**config.mk**
```make
export PLATFORM = ihp-sg13g2
export DESIGN_NAME = ram_ctrl
export DESIGN_NICKNAME = d
export VERILOG_FILES = /design/src/rtl/ram_pkg.sv /design/src/rtl/ram_array.sv /design/src/rtl/ram_ctrl.sv
export SDC_FILE = /design/constraint.sdc
export NUM_CORES = 2
export LEC_CHECK = 0
export BUFFER_PORTS_ARGS = -buffer_cell sg13g2_buf_2
export CAP_MARGIN = 20
export CORE_MARGIN = 22
export CORE_UTILIZATION = 62
export DETAILED_ROUTE_END_ITERATION = 6
export HOLD_SLACK_MARGIN = 0.1
export MAX_ROUTING_LAYER = Metal4
export PLACE_DENSITY_LB_ADDON = 0.05
export SETUP_SLACK_MARGIN = 0.5
export SLEW_MARGIN = 20
export SYNTH_ARGS = -nofsm -noshare
export SYNTH_HDL_FRONTEND = slang
export SYNTH_SLANG_ARGS = --single-unit
```
**constraint.sdc**
```tcl
create_clock -name clk -period 3.35 [get_ports clk]
set_input_delay 0.5025 -clock clk [delete_from_list [all_inputs] [get_ports clk]]
set_output_delay 0.5025 -clock clk [all_outputs]
set_load 0.01 [all_outputs]
```
**src/rtl/ram_pkg.sv**
```systemverilog
// Shared types and helpers for the ram_ctrl slice: FSM states, latency bound,
// and the byte-enable merge used by the storage write path.
package ram_pkg;

  typedef enum logic {ST_INIT, ST_READY} state_t;

  localparam int RD_LAT_MAX = 4;
  localparam int DATA_W_MAX = 128;

  typedef logic [DATA_W_MAX-1:0]   word_t;
  typedef logic [DATA_W_MAX/8-1:0] be_t;

  // Narrower words are zero-extended into word_t by the caller.
  function automatic word_t be_merge(word_t old, word_t wdata, be_t be);
    word_t res;
    res = old;
    for (int i = 0; i < DATA_W_MAX/8; i++)
      if (be[i]) res[8*i +: 8] = wdata[8*i +: 8];
    return res;
  endfunction

endpackage

```
**src/rtl/ram_array.sv**
```systemverilog
// DEPTH x DATA_W single-port storage, byte-enabled writes, 1-cycle registered read.
// No reset: contents are defined by the controller's clear sequence.
module ram_array
  import ram_pkg::*;
#(
  parameter int DATA_W = 16,
  parameter int DEPTH  = 256,
  parameter int AW     = 8
) (
  input  logic                clk,
  input  logic                en,
  input  logic                we,
  input  logic [DATA_W/8-1:0] be,
  input  logic [AW-1:0]       addr,
  input  logic [DATA_W-1:0]   wdata,
  output logic [DATA_W-1:0]   rdata
);

  logic [DATA_W-1:0] mem [DEPTH];
  logic [DATA_W-1:0] merged;

  assign merged = DATA_W'(be_merge(word_t'(mem[addr]), word_t'(wdata), be_t'(be)));

  always_ff @(posedge clk) begin
    if (en) begin
      if (we) mem[addr] <= merged;
      else    rdata     <= mem[addr];
    end
  end

endmodule

```
**src/rtl/ram_ctrl.sv**
```systemverilog
// Valid/ready front end for ram_array: post-reset clear FSM, range checking and
// a fixed-latency read response pipeline.
module ram_ctrl
  import ram_pkg::*;
#(
  parameter int DATA_W       = 16,
  parameter int ADDR_W       = 8,
  parameter int DEPTH        = 256,
  parameter int RD_LAT       = 1,
  parameter int CLEAR_ON_RST = 1
) (
  input  logic                clk,
  input  logic                rst_n,
  input  logic                req_valid,
  output logic                req_ready,
  input  logic                req_we,
  input  logic [ADDR_W-1:0]   req_addr,
  input  logic [DATA_W-1:0]   req_wdata,
  input  logic [DATA_W/8-1:0] req_be,
  output logic                rsp_valid,
  output logic [DATA_W-1:0]   rsp_data,
  output logic                rsp_err,
  output logic                init_done
);

  localparam int AW     = (DEPTH > 1) ? $clog2(DEPTH) : 1;
  localparam int LAT    = (RD_LAT < 1) ? 1 : (RD_LAT > RD_LAT_MAX) ? RD_LAT_MAX : RD_LAT;
  localparam int STAGES = LAT - 1;
  localparam logic [ADDR_W:0] DEPTH_X = (ADDR_W+1)'(DEPTH);

  state_t            state;
  logic [AW-1:0]     clr_cnt;
  logic              acc, rd_acc, in_range, init_wr;
  logic              arr_en, arr_we;
  logic [AW-1:0]     arr_addr;
  logic [DATA_W-1:0] arr_wdata, arr_rdata;
  logic [DATA_W/8-1:0] arr_be;
  logic [STAGES:0]   vld_pipe, err_pipe;
  logic [DATA_W-1:0] d0, dout;

  assign req_ready = (state == ST_READY);
  assign init_done = (state == ST_READY);

  // Full-width compare: no aliasing of out-of-range addresses onto real words.
  assign in_range = {1'b0, req_addr} < DEPTH_X;
  assign acc      = req_valid && req_ready && rst_n;
  assign rd_acc   = acc && !req_we;
  assign init_wr  = (state == ST_INIT) && (CLEAR_ON_RST != 0) && rst_n;

  assign arr_en    = init_wr || (acc && in_range);
  assign arr_we    = init_wr || req_we;
  assign arr_addr  = init_wr ? clr_cnt : req_addr[AW-1:0];
  assign arr_wdata = init_wr ? '0 : req_wdata;
  assign arr_be    = init_wr ? '1 : req_be;

  always_ff @(posedge clk) begin
    if (!rst_n) begin
      state   <= ST_INIT;
      clr_cnt <= '0;
    end else if (state == ST_INIT) begin
      if (CLEAR_ON_RST == 0 || clr_cnt == AW'(DEPTH-1)) state <= ST_READY;
      clr_cnt <= clr_cnt + AW'(1);
    end
  end

  ram_array #(.DATA_W(DATA_W), .DEPTH(DEPTH), .AW(AW)) u_array (
    .clk   (clk),
    .en    (arr_en),
    .we    (arr_we),
    .be    (arr_be),
    .addr  (arr_addr),
    .wdata (arr_wdata),
    .rdata (arr_rdata)
  );

  // Stage 0 is the array's own output register; later stages only delay it.
  always_ff @(posedge clk) begin
    if (!rst_n) begin
      vld_pipe <= '0;
      err_pipe <= '0;
    end else begin
      vld_pipe[0] <= rd_acc;
      err_pipe[0] <= !in_range;
      for (int i = 1; i <= STAGES; i++) begin
        vld_pipe[i] <= vld_pipe[i-1];
        err_pipe[i] <= err_pipe[i-1];
      end
    end
  end

  assign d0 = err_pipe[0] ? '0 : arr_rdata;

  if (STAGES == 0) begin : g_nopipe
    assign dout = d0;
  end else begin : g_pipe
    logic [STAGES:1][DATA_W-1:0] dq;
    always_ff @(posedge clk) begin
      dq[1] <= d0;
      for (int i = 2; i <= STAGES; i++) dq[i] <= dq[i-1];
    end
    assign dout = dq[STAGES];
  end

  assign rsp_valid = vld_pipe[STAGES];
  assign rsp_err   = vld_pipe[STAGES] && err_pipe[STAGES];
  assign rsp_data  = rsp_valid ? dout : '0;

endmodule

```
==> results.yml <==
routing:
  num_vias: 156000
  ant_nets: 0
  drc: 0
  routed_wl_um: 818000
  via_per_inst: 6.35
  drt_iter0_drc: 10800
  wire_per_inst_um: 33.3
  first_pass_iters: 6
setup_path:
  start_kind: "flop"
  crit_fanout: 8
  end_kind: "flop"
  path_class: "flop to flop"
  cp.arrival_ns: 3.58
  required_ns: 3.78
power:
  p_total_mw: 122
  intPower_mw: 102
  p_comb_share_pct: 5.3
  powerDensity_nw_per_um2: 287
  peakVddDrop_mv: 22.7
  pwr-share-clk_pct: 38.3
  total_leakage_power_nw: 12300
  switchingPower_mw: 19.9
  swShare_pct: 16.3
  seqPwrFrac_pct: 56.5
floorplanning:
  core_area_um2: 572000
  fp-row-count: 200
  dieArea_um2: 642000
  initial_core_util_pct: 62.1
  well_tap_count: 0
  ios: 50
  fp.dieH_um: 801
  die_w_um: 801
run_status:
  status: "finished with violations"
  violations: "max-fanout violations"
timing:
  drv_slew: 0
  fmax_mhz: 318
  relSlewSlack_pct: 75.7
  period_needed_ns: 3.15
  tightest_slew_ns: 0.609
  fin_ws_ns: 0.202
  fin_skew_ns: 0.0199
  drv_fanout: 4
  hold_viol: 0
  setup_viol_count_final: 0
  fin_crit_sh_pct: 94.0
  rsz0062_at_grt: "yes"
layout:
  design_area_um2: 425000
  drive_gt1_share_pct: 13.1
  finalNetCount: 24600
  filler_cell_count: 24100
  fin_cells: 24500
  final_util_pct: 74.3
  area_growth_pct: 19.6
clocking:
  clk_pin_slew_worst_paths_ns: 0.02
  cts_root_buf: "buf_16"
  clock_path_buffers: 5
  insertion_delay_ns: 0.56
  cts_buffers: 713
  cts_tree: "built"
  cts_sinks: 4122
  cts_max_level: 7
global_routing:
  grt_util_all_layers_pct: 21.8
  grt_max_degree: 17
  first_global_vias: 153000
  antenna_found_initial: 9
  grt_overflow: 0
  grt_pass1_wl_um: 1190000
yosys:
  ys_warn_count: 1
  synth_ff_type: "dfrbpq_1"
  ys_seq_area_share_pct: 56.8
  synth_cell_type_count: 37
  synth_cells: 18400
  yosysTopAreaCell: "dfrbpq_1"
  syn_area_per_cell_um2: 19.3
  ys_top_cells_by_area: "dfrbpq_1 57%, o21ai_1 7.9%, nand2_1 6.8%, a22oi_1 6.6%, buf_16 3.7%"
  ys_seq_elements: 4122
  post-synth-top-area-fraction_pct: 56.8
  netlist_area_um2: 355000
placement:
  place.gp.congestion: 0.697
  place_inst: 23800
  portBuffers: 48
  pre_cts_ws_ns: -0.606
  hpwl_um: 622000
  place_area_um2: 389000
flow_run:
  cap_violations: 0
hold_path:
  hold_class: "flop to flop"
==> power by group through the flow <==
stage / combinational (mW) / sequential (mW) / clock, mW
final: 6.41 / 68.9 / 46.7
after floorplan: 4.49 / 69.2 / 0
after global placement: 5.86 / 69.4 / 0
after detailed placement: 5.93 / 69.4 / 0
after CTS: 6.10 / 68.9 / 46.6
after global routing: 6.90 / 68.9 / 48.4
==> path summary, 6_finish.rpt <==
kind                            cells past startpoint  slack [ns]                   to                start
worst max-delay path                               19        0.20  u_array.mem[117][4]            init_done
worst min-delay path                                2        0.28  u_array.mem[172][0]  u_array.mem[172][0]
worst max register to register                     19        0.20  u_array.mem[117][4]            init_done
worst min register to register                      2        0.28  u_array.mem[172][0]  u_array.mem[172][0]
==> cells in the mapped netlist (27+ instances only) <==
cell,number
nand3_1,27
buf_8,513
dfrbpq_1,4122
buf_2,415
buf_16,292
o21ai_1,3085
nand2_1,3352
a22oi_1,2170
a21oi_2,505
buf_4,332
buf_1,747
nor2_1,839
a21oi_1,1048
mux2_1,521
or4_1,236
==> cell usage in the layout (no fill, tap or decap), drive strengths merged, types with 29 or more instances in the layout <==
cell,synthesis,final
dfrbpq,4122,4122
nand2,3352,3352
nor2,839,839
o21ai,3085,3085
or4,236,236
buf,2299,4318
mux2,521,521
a21oi,1553,1553
tiehi,1,4122
nor4,29,29
a22oi,2170,2170
==> through the flow <==
| stage | hold slack [ns] | TNS, ns |
|---|---|---|
| after floorplan | 0.261 | 0 |
| after detailed placement | 0.276 | -868.84 |
| after CTS | 0.111 | 0 |
| after global placement | 0.271 | -406.92 |
| after global routing | 0.159 | 0 |
| final | 0.280 | 0 |
==> layout make-up <==
type                    instances  area [um^2]  area share, %
diodes                          5         27.2        0.00641
clock buffers                 718        32600           7.66
inverters                      20          109         0.0256
multi-input cells           12000       114000           26.9
flip-flops and latches       4122       202000           47.5
tie cells                    4123        29900           7.04
repair buffers               3602        45900           10.8
==> metal layers <==
| layer | up-vias | routed length [um] | GRT usage [%] |
|---|---|---|---|
| Metal5 | - | 0 | - |
| Metal4 | 0 | 48800 | 0.569 |
| Metal3 | 5744 | 364000 | 25.7 |
| Metal2 | 73900 | 404000 | 38.1 |
| Metal1 | 76100 | - | - |
==> state kept, by name (all words and copies together) (netlist names) <==
register       cells
init_done          1
rsp_valid          1
u_array.rdata     16
u_array.mem     4096
clr_cnt            8
==> logic make-up (layout without fill, tap and decap cells) <==
family	after synthesis	in the layout	share of synthesized area [%]
other	2	4128	0.00409
AND/OR/NAND/NOR	4606	4606	10.1
XOR/XNOR	5	5	0.0204
flip-flops	4122	4122	56.8
multiplexers	521	521	2.66
AO/OA/AOI/OAI	6823	6823	19.3
buffers and inverters	2319	4340	11.1
==> what timing repair did <==
action	CTS	global route
endpoints found under the hold margin	1	1
hold buffers	1	1
resized for setup	131	204
pin swaps	59	124
setup endpoints to repair	4088	4101
setup buffers	41	28
==> worst max-delay path, cell delays in order (launching register included) <==
cell	delay (ns)
dfrbpq_2	0.18
nand2b_2	0.17
buf_4	0.14
nand3_1	0.05
and2_2	0.17
buf_8	0.13
buf_8	0.11
buf_8	0.10
buf_1	0.12
a21oi_1	0.05
or4_1	0.27
a22oi_1	0.35
buf_8	0.17
and4_1	0.21
nand4_1	0.13
nand3_1	0.14
buf_8	0.15
buf_8	0.11
buf_1	0.15
o21ai_1	0.10
Power figures use the tool's default switching activity.
